## src/rtl/y86_stage_sequencer_pkg.sv

```systemverilog
// Shared Y86 definitions: field widths, icode and stat encodings, sequencer states, stage strobe bundle.
package y86_stage_sequencer_pkg;

    localparam int unsigned ADDR_WID = 4;

    localparam logic [ADDR_WID-1:0] IHALT   = 4'h0;
    localparam logic [ADDR_WID-1:0] INOP    = 4'h1;
    localparam logic [ADDR_WID-1:0] IRRMOVL = 4'h2;
    localparam logic [ADDR_WID-1:0] IIRMOVL = 4'h3;
    localparam logic [ADDR_WID-1:0] IRMMOVL = 4'h4;
    localparam logic [ADDR_WID-1:0] IMRMOVL = 4'h5;
    localparam logic [ADDR_WID-1:0] IOPL    = 4'h6;
    localparam logic [ADDR_WID-1:0] IJXX    = 4'h7;
    localparam logic [ADDR_WID-1:0] ICALL   = 4'h8;
    localparam logic [ADDR_WID-1:0] IRET    = 4'h9;
    localparam logic [ADDR_WID-1:0] IPUSHL  = 4'hA;
    localparam logic [ADDR_WID-1:0] IPOPL   = 4'hB;

    localparam logic [ADDR_WID-1:0] SAOK = 4'h1;
    localparam logic [ADDR_WID-1:0] SHLT = 4'h2;
    localparam logic [ADDR_WID-1:0] SADR = 4'h3;
    localparam logic [ADDR_WID-1:0] SINS = 4'h4;

    typedef enum logic [2:0] {
        S_IDLE      = 3'd0,
        S_FETCH     = 3'd1,
        S_DECODE    = 3'd2,
        S_EXECUTE   = 3'd3,
        S_MEMORY    = 3'd4,
        S_WRITEBACK = 3'd5,
        S_PCUPD     = 3'd6,
        S_HALT      = 3'd7
    } state_t;

    typedef struct packed {
        logic f;
        logic d;
        logic e;
        logic m;
        logic w;
        logic pc;
    } strobe_t;

    // Stage strobes belonging to a state; the register write is gated by the instruction class.
    function automatic strobe_t state_strobes(input state_t s, input logic writes_reg);
        strobe_t st;
        st = '0;
        case (s)
            S_FETCH:     st.f  = 1'b1;
            S_DECODE:    st.d  = 1'b1;
            S_EXECUTE:   st.e  = 1'b1;
            S_MEMORY:    st.m  = 1'b1;
            S_WRITEBACK: st.w  = writes_reg;
            S_PCUPD:     st.pc = 1'b1;
            default:     st    = '0;
        endcase
        return st;
    endfunction

endpackage

```

## src/rtl/y86_stage_sequencer_icode_class.sv

```systemverilog
// Combinational instruction classifier: memory access, register write-back, legal opcode.
module y86_stage_sequencer_icode_class
    import y86_stage_sequencer_pkg::*;
(
    input  logic [ADDR_WID-1:0] icode,
    output logic                is_mem_c,
    output logic                writes_reg_c,
    output logic                is_valid_c
);

    // Decode the class flags from the opcode.
    always_comb begin
        is_mem_c     = 1'b0;
        writes_reg_c = 1'b0;
        is_valid_c   = (icode <= IPOPL);
        case (icode)
            IRMMOVL:                             is_mem_c = 1'b1;
            IMRMOVL, ICALL, IRET, IPUSHL, IPOPL: begin
                is_mem_c     = 1'b1;
                writes_reg_c = 1'b1;
            end
            IRRMOVL, IIRMOVL, IOPL:              writes_reg_c = 1'b1;
            IHALT, INOP, IJXX:                   writes_reg_c = 1'b0;
            default: begin
                is_mem_c     = 1'b0;
                writes_reg_c = 1'b0;
            end
        endcase
    end

endmodule

```

## src/rtl/y86_stage_sequencer.sv

```systemverilog
// Multi-cycle Y86 stage sequencer: one stage per state, per-stage strobes, status and counters.
module y86_stage_sequencer
    import y86_stage_sequencer_pkg::*;
#(
    parameter int unsigned CNT_WID = 32,
    parameter int unsigned MEM_TMO = 15
) (
    input  logic                clk,
    input  logic                rst,
    input  logic                run,
    input  logic [ADDR_WID-1:0] icode,
    input  logic                imem_error,
    input  logic                dmem_error,
    input  logic                mem_ready,
    output logic                f_en,
    output logic                d_en,
    output logic                e_en,
    output logic                m_req,
    output logic                w_en,
    output logic                pc_en,
    output logic [ADDR_WID-1:0] stat,
    output logic [CNT_WID-1:0]  cycle_cnt,
    output logic [CNT_WID-1:0]  instr_cnt
);

    localparam int unsigned TMO_WID = (MEM_TMO > 2) ? $clog2(MEM_TMO) : 1;

    state_t              state;
    state_t              state_nxt;
    logic [ADDR_WID-1:0] stat_nxt;
    logic [ADDR_WID-1:0] icode_q;
    logic [ADDR_WID-1:0] class_icode;
    logic [TMO_WID-1:0]  tmo_cnt;
    logic                is_mem_c;
    logic                writes_reg_c;
    logic                is_valid_c;
    strobe_t             stb_nxt;

    // The live fetch bus is classified during FETCH; afterwards the latched opcode is used.
    assign class_icode = (state == S_FETCH) ? icode : icode_q;

    y86_stage_sequencer_icode_class u_class (
        .icode        (class_icode),
        .is_mem_c     (is_mem_c),
        .writes_reg_c (writes_reg_c),
        .is_valid_c   (is_valid_c)
    );

    // Next-state and next-status decode.
    always_comb begin
        state_nxt = state;
        stat_nxt  = stat;
        case (state)
            S_IDLE: begin
                if (run) state_nxt = S_FETCH;
            end
            S_FETCH: begin
                if (imem_error) begin
                    stat_nxt  = SADR;
                    state_nxt = S_HALT;
                end else if (!is_valid_c) begin
                    stat_nxt  = SINS;
                    state_nxt = S_HALT;
                end else begin
                    state_nxt = S_DECODE;
                end
            end
            S_DECODE:  state_nxt = S_EXECUTE;
            S_EXECUTE: begin
                if (icode_q == IHALT) begin
                    stat_nxt  = SHLT;
                    state_nxt = S_HALT;
                end else if (icode_q == INOP) begin
                    state_nxt = S_PCUPD;
                end else if (is_mem_c) begin
                    state_nxt = S_MEMORY;
                end else begin
                    state_nxt = S_WRITEBACK;
                end
            end
            S_MEMORY: begin
                if (mem_ready) begin
                    if (dmem_error) begin
                        stat_nxt  = SADR;
                        state_nxt = S_HALT;
                    end else begin
                        state_nxt = S_WRITEBACK;
                    end
                end else if (tmo_cnt == TMO_WID'(MEM_TMO - 1)) begin
                    stat_nxt  = SADR;
                    state_nxt = S_HALT;
                end
            end
            S_WRITEBACK: state_nxt = S_PCUPD;
            S_PCUPD:     state_nxt = run ? S_FETCH : S_IDLE;
            S_HALT:      state_nxt = S_HALT;
            default:     state_nxt = S_IDLE;
        endcase
        stb_nxt = state_strobes(state_nxt, writes_reg_c);
    end

    // State, status, counters and strobes; strobes are registered from the next state so they track the current state.
    always_ff @(posedge clk) begin
        if (rst) begin
            state     <= S_IDLE;
            stat      <= SAOK;
            icode_q   <= '0;
            tmo_cnt   <= '0;
            cycle_cnt <= '0;
            instr_cnt <= '0;
            {f_en, d_en, e_en, m_req, w_en, pc_en} <= '0;
        end else begin
            state   <= state_nxt;
            stat    <= stat_nxt;
            if (state == S_FETCH) icode_q <= icode;
            tmo_cnt <= (state == S_MEMORY) ? tmo_cnt + TMO_WID'(1) : '0;
            if (state != S_IDLE && state != S_HALT) cycle_cnt <= cycle_cnt + CNT_WID'(1);
            if (state == S_PCUPD) instr_cnt <= instr_cnt + CNT_WID'(1);
            {f_en, d_en, e_en, m_req, w_en, pc_en} <= stb_nxt;
        end
    end

endmodule

```

## config.mk

```make
export PLATFORM = asap7
export DESIGN_NAME = y86_stage_sequencer
export DESIGN_NICKNAME = d
export VERILOG_FILES = /design/src/rtl/y86_stage_sequencer_pkg.sv /design/src/rtl/y86_stage_sequencer_icode_class.sv /design/src/rtl/y86_stage_sequencer.sv
export SDC_FILE = /design/constraint.sdc
export NUM_CORES = 1
export LEC_CHECK = 0
export BUFFER_PORTS_ARGS = -buffer_cell BUFx2_ASAP7_75t_R
export CAP_MARGIN = 20
export CORE_MARGIN = 1
export CORE_UTILIZATION = 57
export CORNER = BC
export CTS_BUF_LIST = BUFx16f_ASAP7_75t_R
export DETAILED_ROUTE_END_ITERATION = 7
export PLACE_DENSITY = 0.84
export SYNTH_ARGS = -nofsm -noshare
export SYNTH_HDL_FRONTEND = slang
export SYNTH_HIERARCHICAL = 1
export SYNTH_MINIMUM_KEEP_SIZE = 0
export SYNTH_SLANG_ARGS = --single-unit
export TNS_END_PERCENT = 20
```

## constraint.sdc

```tcl
# times in ps, capacitances in fF
create_clock -name clk -period 370 [get_ports clk]
set_clock_uncertainty 5 [all_clocks]
set_input_delay 37 -clock clk [delete_from_list [all_inputs] [get_ports clk]]
set_output_delay 37 -clock clk [all_outputs]
set_load 2 [all_outputs]
```

Yosys cells after proc, flatten, opt, wreduce, memory -nomap -nowiden
Index checks and enable logic that the tools add are counted.
{"block": "totals", "in_bits": 10, "register_bits": 85, "output_inout_bits": 74}
{"block": "op_classes", "bitwise_logic": 2, "n_eq_ne": 29, "muxes": 26, "addsub": 3, "n_reduce_logical": 10, "n_lt_le_gt_ge": 1}
{"operator": "$add 32x1->32 const B", "count": 2}
{"operator": "$mux 4", "count": 7}
{"operator": "$pmux 3 s8", "count": 1}
{"operator": "$eq 3x3->1 const B", "count": 7}
{"operator": "$eq 4x4->1 const B", "count": 5}
{"operator": "$mux 3", "count": 5}
{"operator": "$eq 3x2->1 const B", "count": 4}
{"operator": "$eq 4x3->1 const B", "count": 3}
{"operator": "$ne 3x3->1 const B", "count": 4}
{"operator": "$pmux 4 s3", "count": 1}
{"operator": "$mux 1", "count": 9}
{"operator": "$eq 4x2->1 const B", "count": 2}
{"operator": "$reduce_or 8->1", "count": 1}
{"operator": "$eq 3x1->1 const B", "count": 2}
{"operator": "$mux 2", "count": 3}
{"operator": "$reduce_bool 3->1", "count": 2}
{"operator": "$reduce_or 6->1", "count": 1}
{"operator": "$reduce_and 5->1", "count": 1}
{"operator": "$add 4x1->4 const B", "count": 1}
{"operator": "$eq 4x1->1 const B", "count": 1}
{"operator": "$le 4x4->1 const B", "count": 1}
{"operator": "$logic_not 4->1", "count": 1}
{"operator": "$reduce_or 2->1", "count": 2}
{"operator": "$logic_not 3->1", "count": 1}
{"operator": "other kinds (3)", "count": 4}

Longest topological paths before layout
Gate-level depths: netlist of the first run.
{"block": "logic_depth", "word_depth": 12, "mapped_depth": 13, "depth_no_buf": 11}

Modules after synthesis
Netlist of the first run, hierarchy kept.
{"mod": "y86_stage_sequencer", "area_per_inst_um2": 62.286, "instances": 1, "cells_per_inst": 508}
{"mod": "y86_stage_sequencer_icode_class", "area_per_inst_um2": 0.875, "instances": 1, "cells_per_inst": 9}

Worst setup path before layout of the first run
Ideal clock, no wire load.
{"block": "synth_timing", "kind": "register -> register", "startpoint": "register state[2]", "endpoint": "register m_req", "setup_ps": 14.4, "stages_incl_launch_ff": 14, "path_buffers": 2, "path_slack_ps": 74.0, "arrival_ps": 276.6, "t_required_ps": 350.6, "cell_sequence": "DFFHQNx1 BUFx2 INVx1 OR3x1 BUFx2 NAND2x1 OA21x2 INVx1 OR3x1 OAI21x1 NAND2x1 OA211x2 OR4x1 NOR3x1"}
{"block": "synth_via", "elab_chain_len": 11, "elab_cells_between_ends": 29, "classes_between": "order compare: 1; eq/ne: 14; mux: 12; reduce/logical: 2"}
{"item": "start, declared", "line_no": "y86_stage_sequencer.sv:28", "source": "state_t state;"}
{"item": "start signal, assigned", "line_no": "y86_stage_sequencer.sv:113", "source": "state <= state_nxt;"}
{"item": "$eq 3x1->1 (*)", "line_no": "y86_stage_sequencer.sv:40", "source": "assign class_icode = (state == S_FETCH) ? icode : icode_q;"}
{"item": "$mux 4 (*)"}
{"item": "named net class_icode[2]", "line_no": "y86_stage_sequencer.sv:32", "source": "logic [ADDR_WID-1:0] class_icode;"}
{"item": "$eq 4x3->1 / $eq 4x4->1 (equally long branches)", "line_no": "y86_stage_sequencer_icode_class.sv:16", "source": "case (icode)"}
{"item": "$reduce_or 6->1 (no source line) (*)"}
{"item": "$mux 1 (*)", "line_no": "y86_stage_sequencer_icode_class.sv:16"}
{"item": "named net is_mem_c", "line_no": "y86_stage_sequencer.sv:34", "source": "logic is_mem_c;"}
{"item": "$mux 1 (*)", "line_no": "y86_stage_sequencer.sv:75", "source": "end else if (is_mem_c) begin"}
{"item": "$mux 2 (*)", "line_no": "y86_stage_sequencer.sv:73", "source": "end else if (icode_q == INOP) begin"}
{"item": "$mux 2 (*)", "line_no": "y86_stage_sequencer.sv:70", "source": "if (icode_q == IHALT) begin"}
{"item": "$pmux 3 s8 (*)", "line_no": "y86_stage_sequencer.sv:53", "source": "case (state)"}
{"item": "$eq 3x3->1 (*)", "line_no": "y86_stage_sequencer_pkg.sv:48", "source": "case (s)"}
{"item": "$mux 1 (*)", "line_no": "y86_stage_sequencer_pkg.sv:48"}
{"item": "end signal, assigned", "line_no": "y86_stage_sequencer.sv:119", "source": "{f_en, d_en, e_en, m_req, w_en, pc_en} <= stb_nxt;"}
{"item": "end, declared", "line_no": "y86_stage_sequencer.sv:18", "source": "output logic m_req,"}
Mark *: on every way through the listed nets, which the timed path passes. The rest lies on a longest branch.
A chain may end at the register's enable or synchronous reset.

Worst setup path after layout of the first run
{"block": "layout_timing", "startpoint": "register state[1]", "endpoint": "register state[0]"}
{"block": "layout_via", "elab_chain_len": 9, "elab_cells_between_ends": 24, "classes_between": "order compare: 1; eq/ne: 13; mux: 8; reduce/logical: 2"}
{"item": "$eq 3x1->1 (*)", "line_no": "y86_stage_sequencer.sv:40"}
{"item": "$mux 4 (*)"}
{"item": "named net class_icode[2]", "line_no": "y86_stage_sequencer.sv:32"}
{"item": "$eq 4x3->1 / $eq 4x4->1 (equally long branches)", "line_no": "y86_stage_sequencer_icode_class.sv:16"}
{"item": "$reduce_or 6->1 (no source line) (*)"}
{"item": "$mux 1 (*)", "line_no": "y86_stage_sequencer_icode_class.sv:16"}
{"item": "named net is_mem_c", "line_no": "y86_stage_sequencer.sv:34"}
{"item": "$mux 1 (*)", "line_no": "y86_stage_sequencer.sv:75"}
{"item": "$mux 2 (*)", "line_no": "y86_stage_sequencer.sv:73"}
{"item": "$mux 2 (*)", "line_no": "y86_stage_sequencer.sv:70"}
{"item": "$pmux 3 s8 (*)", "line_no": "y86_stage_sequencer.sv:53"}
Marks and branches as above.

==> impl_results.md, run 1 <==
- Status: finished clean
- Power per cell area: 15160 nW/um^2
- Max_slew headroom: 75.70%
- Hold-fix buffers at CTS: 0
- Min Tclk post-route: 310.9 ps
- H-Tree Depth: 3
- Slew Viols, Final: 0
- DRT iter0 DRCs: 134
- First-pass GRT wire length: 1.916 mm
- Placed cell count: 653
- Number of synthesized register bits: 84
- Clock root cell: BUFx16f
- Post-synthesis adder-cell area fraction: 0%
- Grt ovf: 0
- Maxcap violations: 0
- RSZ-0062 raised after global routing: no
- I/O Buffers: 82
- Worst VDD drop: 8491 uV
- Syn-to-layout area delta: 16.32%
- Die width: 12.53 um
- Clock Pin Slew Worst Setup and Hold Paths: 9 ps
- Longest Clk Path Bufs: 2
- R2R Path Start: state[1]
- GRT Overall Usage: 9.328%
- Yosys top cell by area: DFFHQNx1
- Die Span Y: 12.53 um
- Final hold slack: 17.28 ps
- Maximum clock rate: 3216 MHz
- Antenna viol nets, final: 0
- Max Fanout on Critical Path: 11
- Post-route cell area: 73.47 um^2
- CP max stage delay: 65 ps
- Reg-to-reg slack, setup: 59 ps
- Fin crit share: 84.03%
- Cell Count, Final, Fillers Out: 669
- Rows: 38
- Share of layout cells above drive strength 1: 32.04%
- Via count: 4611
- Largest net degree at the start of global routing: 38
- Final hold vios: 0
- Yosys top cell area share: 38.78%
- Post-synthesis simple-gate area fraction: 33.77%
- Final HPWL DP: 860.3 um
- Synth top area cells: DFFHQNx1 (39%), AND3x1 (6.8%), INVx1 (6.4%), OR3x1 (6.1%), OAI21x1 (5.9%)
- Xor/xnor cell area share of the yosys netlist: 4.825%
- Synth cell types: 32
- Final-stage net count: 598
- Via density: 6.892
- Worst Path Arrival: 340 ps
- Worst min-delay path class: input pin to flop
- Setup bufs post-CTS: 0
- Hold Startpoint: rst
- CTS tree: built
- DRT Pass-1 Iters: 3
- Vias in the first global route: 4431
- CP Data Required Time: 399 ps
- Mapped cell area: 63.16 um^2
- Yosys warns: 33
- Setup TNS: 0 ps
- Sequential area share after synthesis: 38.78%
- Worst path cell trace: INVx1 -> OR3x1 -> NAND2x1 -> OA21x2 -> INVx1 -> OR3x1 -> OAI21x1 -> NAND2x1 -> OA211x2 -> OR4x1 -> AND2x2
- Critical Path End Type: flop
- Path type of the worst setup path: flop to flop
- Worst reg2reg endpoint: state[0]
- Worst skew pair latency: 38 ps
- Post-synth ARST share: 0%
- Post-synthesis compound-gate area fraction: 12.90%
- Hold endpoint: instr_cnt[28]
- Placement Cell Area: 69.65 um^2
- DR WL/cell: 1.749 um
- Routability Congestion: 0.5521
- CTS Sinks: 84
- # IOs: 84
- Ys flop type: DFFHQNx1
- Crit start category: flop
- Slowest cell on crit path: DFFHQNx1
- Largest family of logic cells by synthesized area: simple AND/OR/NAND/NOR gates
- Initial core utilization: 58.76%
- Number of buffers created by CTS: 9
- Worst reg-to-reg path cell count: 11
- P_leak: 0.04723 uW
- DR DRC count: 0
- ANT cells: 0
- Total die area: 156.9 um^2
- Hold path cells: 2
- Final number of setup-violating endpoints: 0
- WL final: 1.170 mm
- Mapped Cells: 517
- Slew @ Worst Pin: 77.75 ps
- Post-Syn Area per Cell: 0.1222 um^2
- Cells resized by post-CTS repair: 0
- Syn nets: 527
- Core area: 107.5 um^2
per-stage QoR:
step	total power, uW	util [%]	setup slack (ps)
finish	1114	68.35	59.10
global placement	691.0	64.80	69.30
global route	1136	68.35	51.57
detailed placement	697.2	64.80	62.02
floorplan	665.0	-	74.01
CTS	1114	68.35	61.33
sequential cells by signal, indices dropped and copies added (netlist names):
name	flops
instr_cnt	32
d_en	1
f_en	1
pc_en	1
w_en	1
icode_q	4
state	3
tmo_cnt	4
m_req	1
stat	3
e_en	1
cycle_cnt	32
where the power goes:
group,internal [uW],switching [uW],total (uW)
registers,392,27.2,419
clock network,273,149,421
logic,122,152,274
total,787,327,1110
critical path, delay by kind of cell (launching register included):
kind,cells,cell delay [ps]
and+or+nand+nor,6,139
DFF,1,65
AOI/OAI and AO/OA,3,55
buffers and inverters,2,42
placed cells by master, fill, tap and decap left out:
cell	count
OA211x2	3
OR3x1	44
OA21x2	17
AND2x2	27
AO31x2	1
AOI21x1	4
OR2x2	12
XNOR2x2	18
AND3x2	1
AND4x1	8
BUFx2	82
BUFx16f	11
BUFx3	3
NOR2x1	10
INVx2	6
OAI21x1	32
XOR2x2	1
AO21x1	7
OR5x2	2
OA31x2	4
OR4x1	27
AND5x1	5
AND2x4	1
OA22x2	1
TIELOx1	1
NAND3x1	1
NAND2x1	21
AND3x1	49
NOR3x1	6
INVx1	93
OR5x1	11
DFFHQNx1	84
cells by family (layout without fill, tap and decap cells):
group	Yosys count	count (layout)
xor gates and xnor gates	19	19
AOI/OAI and AO/OA	69	69
other	1	1
and+or+nand+nor	225	225
buffers and inverters	119	195
DFF	84	84
layer usage:
layer / GRT usage (%) / vias to the layer above / wire, um
M1: - / 1878 / -
M2: 20.24 / 2427 / 435
M3: 18.83 / 252 / 566
M4: 2.917 / 54 / 116
M5: 3.716 / 0 / 51
M6: 0 / 0 / 0
M7: 0 / - / 0
layout make-up:
class / count / area, um^2
fillers: 579 / 34.02
multi-input cells: 313 / 32.53
flip-flops and latches: 84 / 24.49
repair buffers: 85 / 6.240
inverters: 94 / 4.126
clock buffers: 11 / 3.528
well taps: 76 / 2.216
clock inverters: 5 / 0.2916
tie cells: 1 / 0.04374
cells in the mapped netlist (all sizes together), types with 3 or more instances:
cell type / count
INV: 94
DFFHQN: 84
AND3: 50
OR3: 44
OAI21: 32
AND2: 28
OR4: 27
BUF: 25
NAND2: 21
XNOR2: 18
OA21: 17
OR5: 13
OR2: 12
NOR2: 10
AND4: 8
AO21: 7
NOR3: 6
AND5: 5
AOI21: 4
OA31: 4
OA211: 3
how the worst max path moves through the flow:
stage	from	to	cells past startpoint	slack (ps)
CTS	state[1]	state[0]	11	61
floorplan	state[2]	m_req	13	74
global route	state[1]	m_req	11	52
global placement	state[1]	state[0]	11	69
detailed placement	state[1]	state[0]	11	62
finish	state[1]	state[0]	11	59
(Power assumes the default switching activity.)
==> inputs of run 2 (changes only) <==
--- a/config.mk
+++ b/config.mk
@@ -8,11 +8,11 @@
 export BUFFER_PORTS_ARGS = -buffer_cell BUFx2_ASAP7_75t_R
 export CAP_MARGIN = 20
 export CORE_MARGIN = 1
-export CORE_UTILIZATION = 57
+export CORE_UTILIZATION = 51
 export CORNER = BC
 export CTS_BUF_LIST = BUFx16f_ASAP7_75t_R
 export DETAILED_ROUTE_END_ITERATION = 7
-export PLACE_DENSITY = 0.84
+export PLACE_DENSITY = 0.8
 export SYNTH_ARGS = -nofsm -noshare
 export SYNTH_HDL_FRONTEND = slang
 export SYNTH_HIERARCHICAL = 1
==> constraint.sdc (replaced) <==
# times in ps, capacitances in fF
create_clock -name clk -period 275 [get_ports clk]
set_clock_uncertainty 5 [all_clocks]
set_input_delay 27.5 -clock clk [delete_from_list [all_inputs] [get_ports clk]]
set_output_delay 27.5 -clock clk [all_outputs]
set_load 2 [all_outputs]
==> run 2 against run 1 <==
Global-route usage fell by 1.1 points. First-iteration DRC count fell by 51%. Count of clock-buffer cells in the layout fell by 2. Register-to-register slack got worse by 45 ps. Via count rose by 0.85%. Flip-flop and latch count did not move. Combinational power rose by 42%.
==> impl_results.md, run 2 (synthesized netlist as in run 1, its figures left out) <==
- Cells resized by post-CTS repair: 0 (unchanged)
- Commonest non-fill, non-tap cell in the layout: INVx1
- Die Span Y: 13.13 um (+4.8%)
- Via density: 6.879 (-0.20%)
- Pint: 1003 uW (+28%)
- Final Core Density: 61.34% (-7.0 points)
- Max Fanout on Critical Path: 8 (-3)
- Setup bufs post-CTS: 0 (unchanged)
- Fin crit share: 94.87% (+11 points)
- I/O Buffers: 82 (unchanged)
- Leading registers by flop count: cycle_cnt x32, instr_cnt x32
- Placement Cell Area: 70.13 um^2 (+0.69%)
- DRT iter0 DRCs: 66 (-51%)
- Longest Clk Path Bufs: 2 (unchanged)
- Largest net degree at the start of global routing: 44 (+16%)
- Hold-fix buffers at CTS: 0 (unchanged)
- Grt ovf: 0 (unchanged)
- Total die area: 172.3 um^2 (+9.8%)
- Final number of setup-violating endpoints: 0 (unchanged)
- Global Route M4 Usage: 2.734% (-0.18 points)
- H-Tree Depth: 3 (unchanged)
- Maximum clock rate: 3833 MHz (+19%)
- Initial core utilization: 52.83% (-5.9 points)
- Reg-to-reg slack, setup: 14 ps (-45 ps)
- Path type of the worst setup path: flop to flop
- Worst reg-to-reg path cell count: 11 (unchanged)
- DR DRC count: 0 (unchanged)
- ANT cells: 0 (unchanged)
- Via count: 4650 (+0.85%)
- # IOs: 84 (unchanged)
- CTS tree: built
- Maxcap violations: 0 (unchanged)
- M2 GRT Util: 17.10% (-3.1 points)
- P_sw: 424.8 uW (+30%)
- Reg power frac: 38.5% (+0.9 points)
- First-pass GRT wire length: 1.945 mm (+1.5%)
- Final HPWL DP: 868.4 um (+0.94%)
- Min Tclk post-route: 260.9 ps (-50.02 ps)
- Comb pwr share: 27.2% (+2.6 points)
- DRT Pass-1 Iters: 4 (+1)
- Clock root cell: BUFx16f
- Antenna viol nets, final: 0 (unchanged)
- Routability Congestion: 0.5270 (-4.5%)
- R2R Path Start: state[2]
- Worst VDD drop: 8812 uV (+3.8%)
- Share of layout cells above drive strength 1: 32.21% (+0.17 points)
- Final hold vios: 0 (unchanged)
- Slew Viols, Final: 0 (unchanged)
- Worst skew pair latency: 37 ps (about the same)
- Hold endpoint: d_en
- Clock Pin Slew Worst Setup and Hold Paths: 8 ps (about the same)
- Most frequent cells in the layout: INVx1 (94), DFFHQNx1 (84), BUFx2 (82)
- Slew @ Worst Pin: 78.23 ps (+0.4728 ps)
- Critical Path End Type: flop
- Worst reg2reg endpoint: state[0]
- RSZ-0062 raised after global routing: no
- DR WL/cell: 1.717 um (-1.8%)
- Status: finished clean
- Crit start category: flop
- Worst min-delay path class: input pin to flop
- CP Data Required Time: 303 ps (-96 ps)
- CTS Sinks: 84 (unchanged)
- WL final: 1.161 mm (-0.77%)
- Number of buffers created by CTS: 9 (unchanged)
- Core area: 119.6 um^2 (+11%)
- Final-stage net count: 602 (+0.67%)
- Rows: 40 (+5.3%)
- Vias in the first global route: 4436 (+0.11%)
- Power per cell area: 19470 nW/um^2 (+28%)
- Busiest layer in global routing: M2
- Post-route cell area: 73.34 um^2 (-0.18%)
- Syn-to-layout area delta: 16.11%
- Die width: 13.13 um (+4.8%)
- GRT Overall Usage: 8.264% (-1.1 points)
- Worst Path Arrival: 289 ps (-51 ps)
- Grt M3 use: 17.06% (-1.8 points)
- Setup TNS: 0 ps (unchanged)
- Hold path cells: 3 (+1)
- Net Sw Frac: 29.74% (+0.35 points)
- Clock power share: 34.3% (-3.5 points)
- Hold Startpoint: imem_error
- P_leak: 0.04703 uW (-0.42%)
- Max_slew headroom: 75.55% (-0.15 points)
## run 2: critical path, stage by stage (launching register included)
cell and delay [ps]:
DFFHQNx1 41, INVx2 12, OR3x1 38, NAND2x1 13
OA21x2 24, INVx1 13, OR3x1 24, OAI21x1 7
NAND2x1 7, OA211x2 23, OR4x1 31, AND2x2 18
## run 2: worst max-delay path by stage
stage,start,endpoint,slack [ps],depth (start not counted)
CTS,state[2],m_req,16,11
floorplan,state[1],m_req,1,13
global route,state[2],m_req,7,11
global placement,state[2],state[0],18,11
finish,state[2],state[0],14,11
detailed placement,state[2],state[0],13,11
## run 2: through the flow
stage	instances	worst slack (ps)	power (uW)	hold slack [ps]
after global routing	676	6.664	1463	7.912
after global placement	661	18.44	941.5	42.33
after floorplan	517	0.9638	899.8	26.16
final	676	14.12	1428	7.525
after CTS	676	15.69	1431	6.191
after detailed placement	661	13.49	948.7	42.78
## run 2: power groups by stage
stage	Combinational [uW]	Clock, uW	Sequential (uW)
floorplan	340	0	560
global placement	380	0	561
detailed placement	387	0	561
CTS	388	493	550
global route	403	509	550
finish	389	489	550
## run 2: area by class of cell
class	instances	area (um^2)
Fill cell	636	46.22
Multi-Input combinational cell	313	32.53
Sequential cell	84	24.49
Timing Repair Buffer	89	6.590
Inverter	94	4.141
Clock buffer	9	2.887
Tap cell	80	2.333
Clock inverter	6	0.3208
Tie cell	1	0.04374
## run 2: per-layer routing
layer	wire length [um]	part of all wire (%)
M4	97	8.4
M6	0	0
M7	0	0
M2	436	38
M3	581	50
M5	45	3.9
==> inputs of run 3 (changes only) <==
--- a/config.mk
+++ b/config.mk
@@ -12,6 +12,7 @@
 export CORNER = BC
 export CTS_BUF_LIST = BUFx16f_ASAP7_75t_R
 export DETAILED_ROUTE_END_ITERATION = 7
+export GPL_TIMING_DRIVEN = 0
 export PLACE_DENSITY = 0.8
 export SYNTH_ARGS = -nofsm -noshare
 export SYNTH_HDL_FRONTEND = slang
==> run 3 against run 2 <==
Clock power is 11% higher. Sequential power hardly changed. Routed wire length is 4.4% higher. First-iteration DRC count is 68% higher. Critical path type unchanged. Sequential share of layout area is 1.2 points lower. Combinational power is 9.8% higher.
==> impl_results.md, run 3 (synthesized netlist as in run 1, its figures left out) <==
- Status: finished clean
- Pwr Total: 1519 uW (+6.4%)
- Number of buffers created by CTS: 9 (unchanged)
- First-pass GRT wire length: 2.005 mm (+3.1%)
- Placement Cell Area: 71.57 um^2 (+2.1%)
- Max Fanout on Critical Path: 8 (unchanged)
- Slew Viols, Final: 0 (unchanged)
- Sequential cell area: 24.49 um^2 (unchanged)
- Crit start category: flop
- DRT iter0 DRCs: 111 (+68%)
- CTS Sinks: 84 (unchanged)
- Worst min-delay path class: input pin to flop
- Critical Path End Type: flop
- Max_slew headroom: 85.87% (+10 points)
- Worst setup margin: 3.003 ps (-11.12 ps)
- Min Tclk post-route: 272.0 ps (+11.12 ps)
- Final-stage net count: 625 (+3.8%)
- GRT Overall Usage: 8.556% (+0.29 points)
- Final HPWL DP: 918 um (+5.7%)
- Syn-to-layout area delta: 20.29%
- Antenna viol nets, final: 0 (unchanged)
- Area of the multi-input gates: 32.53 um^2 (unchanged)
- Maximum clock rate: 3677 MHz (-4.1%)
- Final hold vios: 0 (unchanged)
- Core area: 119.6 um^2 (unchanged)
- Setup TNS: 0 ps (unchanged)
- Final number of setup-violating endpoints: 0 (unchanged)
- Worst path bufs/invs: 4 (+2)
- Share of layout cells above drive strength 1: 35.16% (+2.9 points)
- Leading registers by flop count: cycle_cnt x32, instr_cnt x32
- Clock root cell: BUFx16f
- Slowest cell on crit path: DFFHQNx1
- DR DRC count: 0 (unchanged)
- Worst VDD drop: 10750 uV (+22%)
- CTS tree: built
- Power per cell area: 19990 nW/um^2 (+2.7%)
- Die width: 13.13 um (unchanged)
- DR WL/cell: 1.731 um (+0.81%)
- Via density: 6.749 (-1.9%)
- P_leak: 0.05007 uW (+6.5%)
- DRT Pass-1 Iters: 4 (unchanged)
- Initial core utilization: 52.83% (unchanged)
- Total die area: 172.3 um^2 (unchanged)
- Longest Clk Path Bufs: 2 (unchanged)
- Post-route cell area: 75.98 um^2 (+3.6%)
- CP Data Required Time: 303 ps (about the same)
- CP max stage delay: 41 ps (about the same)
- Routability Congestion: 0.5271 (about the same)
- Hold-fix buffers at CTS: 0 (unchanged)
- Largest net degree at the start of global routing: 15 (-66%)
- WL final: 1.212 mm (+4.4%)
- Worst Path Arrival: 300 ps (+12 ps)
- # IOs: 84 (unchanged)
- Dpl ws: -14.68 ps (-28.18 ps)
- Die Span Y: 13.13 um (unchanged)
- Fin crit share: 98.91% (+4.0 points)
- Maxcap violations: 0 (unchanged)
- Vias in the first global route: 4558 (+2.8%)
- Worst path cell trace: BUFx6f -> INVx2 -> OR3x1 -> BUFx6f -> NAND2x1 -> OA21x2 -> INVx1 -> OR3x1 -> OAI21x1 -> NAND2x1 -> OA211x2 -> OR4x1 -> AND2x2
- Grt ovf: 0 (unchanged)
- I/O Buffers: 82 (unchanged)
- H-Tree Depth: 3 (unchanged)
- Commonest non-fill, non-tap cell in the layout: BUFx2
- Worst skew pair latency: 39 ps (about the same)
- Rows: 40 (unchanged)
- # fillers: 647 (+1.7%)
- Slew @ Worst Pin: 45.22 ps (-33.01 ps)
- Path type of the worst setup path: flop to flop
- Via count: 4724 (+1.6%)
- Most frequent cells in the layout: BUFx2 (99), INVx1 (92), DFFHQNx1 (84)
- Clock Pin Slew Worst Setup and Hold Paths: 10 ps (about the same)
- Crit-path leading delay family: simple AND/OR/NAND/NOR gates
- ANT cells: 0 (unchanged)
run 3: changes by cell type in the layout (fill, tap and decap cells not counted), sizes merged:
cell,change
BUF,+24
INV,-1
CKINVDC,+1
run 3: tightest hold or removal path: stages:
cell	delay (ps)
BUFx2	15
OR4x1	12
INVx1	5
run 3: power by group:
part / switching, uW / leakage [uW] / internal [uW]
clock: 205 / 0.00353 / 339
sequential: 21.8 / 0.0138 / 527
combinational: 226 / 0.0327 / 200
run 3: metal layers:
layer  wire, um  GRT usage, %
M2          450         18.02
M3          608         17.85
M4          114         3.096
M5           38         2.563
M6            0             0
M7            0             0
run 3: final timing paths:
kind | from | to | slack, ps | cells past startpoint
min | imem_error | d_en | 5 | 3
max reg2reg | state[1] | state[0] | 3 | 13
max | state[1] | state[0] | 3 | 13
min reg2reg | cycle_cnt[10] | cycle_cnt[10] | 43 | 2
run 3: area by class of cell:
class / instances / share of cell area, %
timing repair buffer: 87 / 8.444
clock inverter: 6 / 0.8252
tie: 1 / 0.05757
buffer: 25 / 2.859
multi-input combinational: 313 / 42.81
sequential: 84 / 32.24
tap: 80 / 3.070
inverter: 94 / 5.469
clock buffer: 10 / 4.222
run 3: metrics by stage:
| step | hold WS [ps] | util (%) | cells |
|---|---|---|---|
| after floorplan | 26.16 | - | 517 |
| after CTS | 4.570 | 63.35 | 698 |
| final | 5.157 | 63.55 | 700 |
| after global placement | 42.33 | 59.87 | 679 |
| after global routing | 4.010 | 63.55 | 700 |
| after detailed placement | 42.82 | 59.87 | 679 |
run 3: repair_timing:
action	4_1_cts	5_1_grt
setup buffers	3	2
gates cloned	0	0
pin swaps	1	1
endpoints found under the setup margin	4	3
resized for setup	3	1
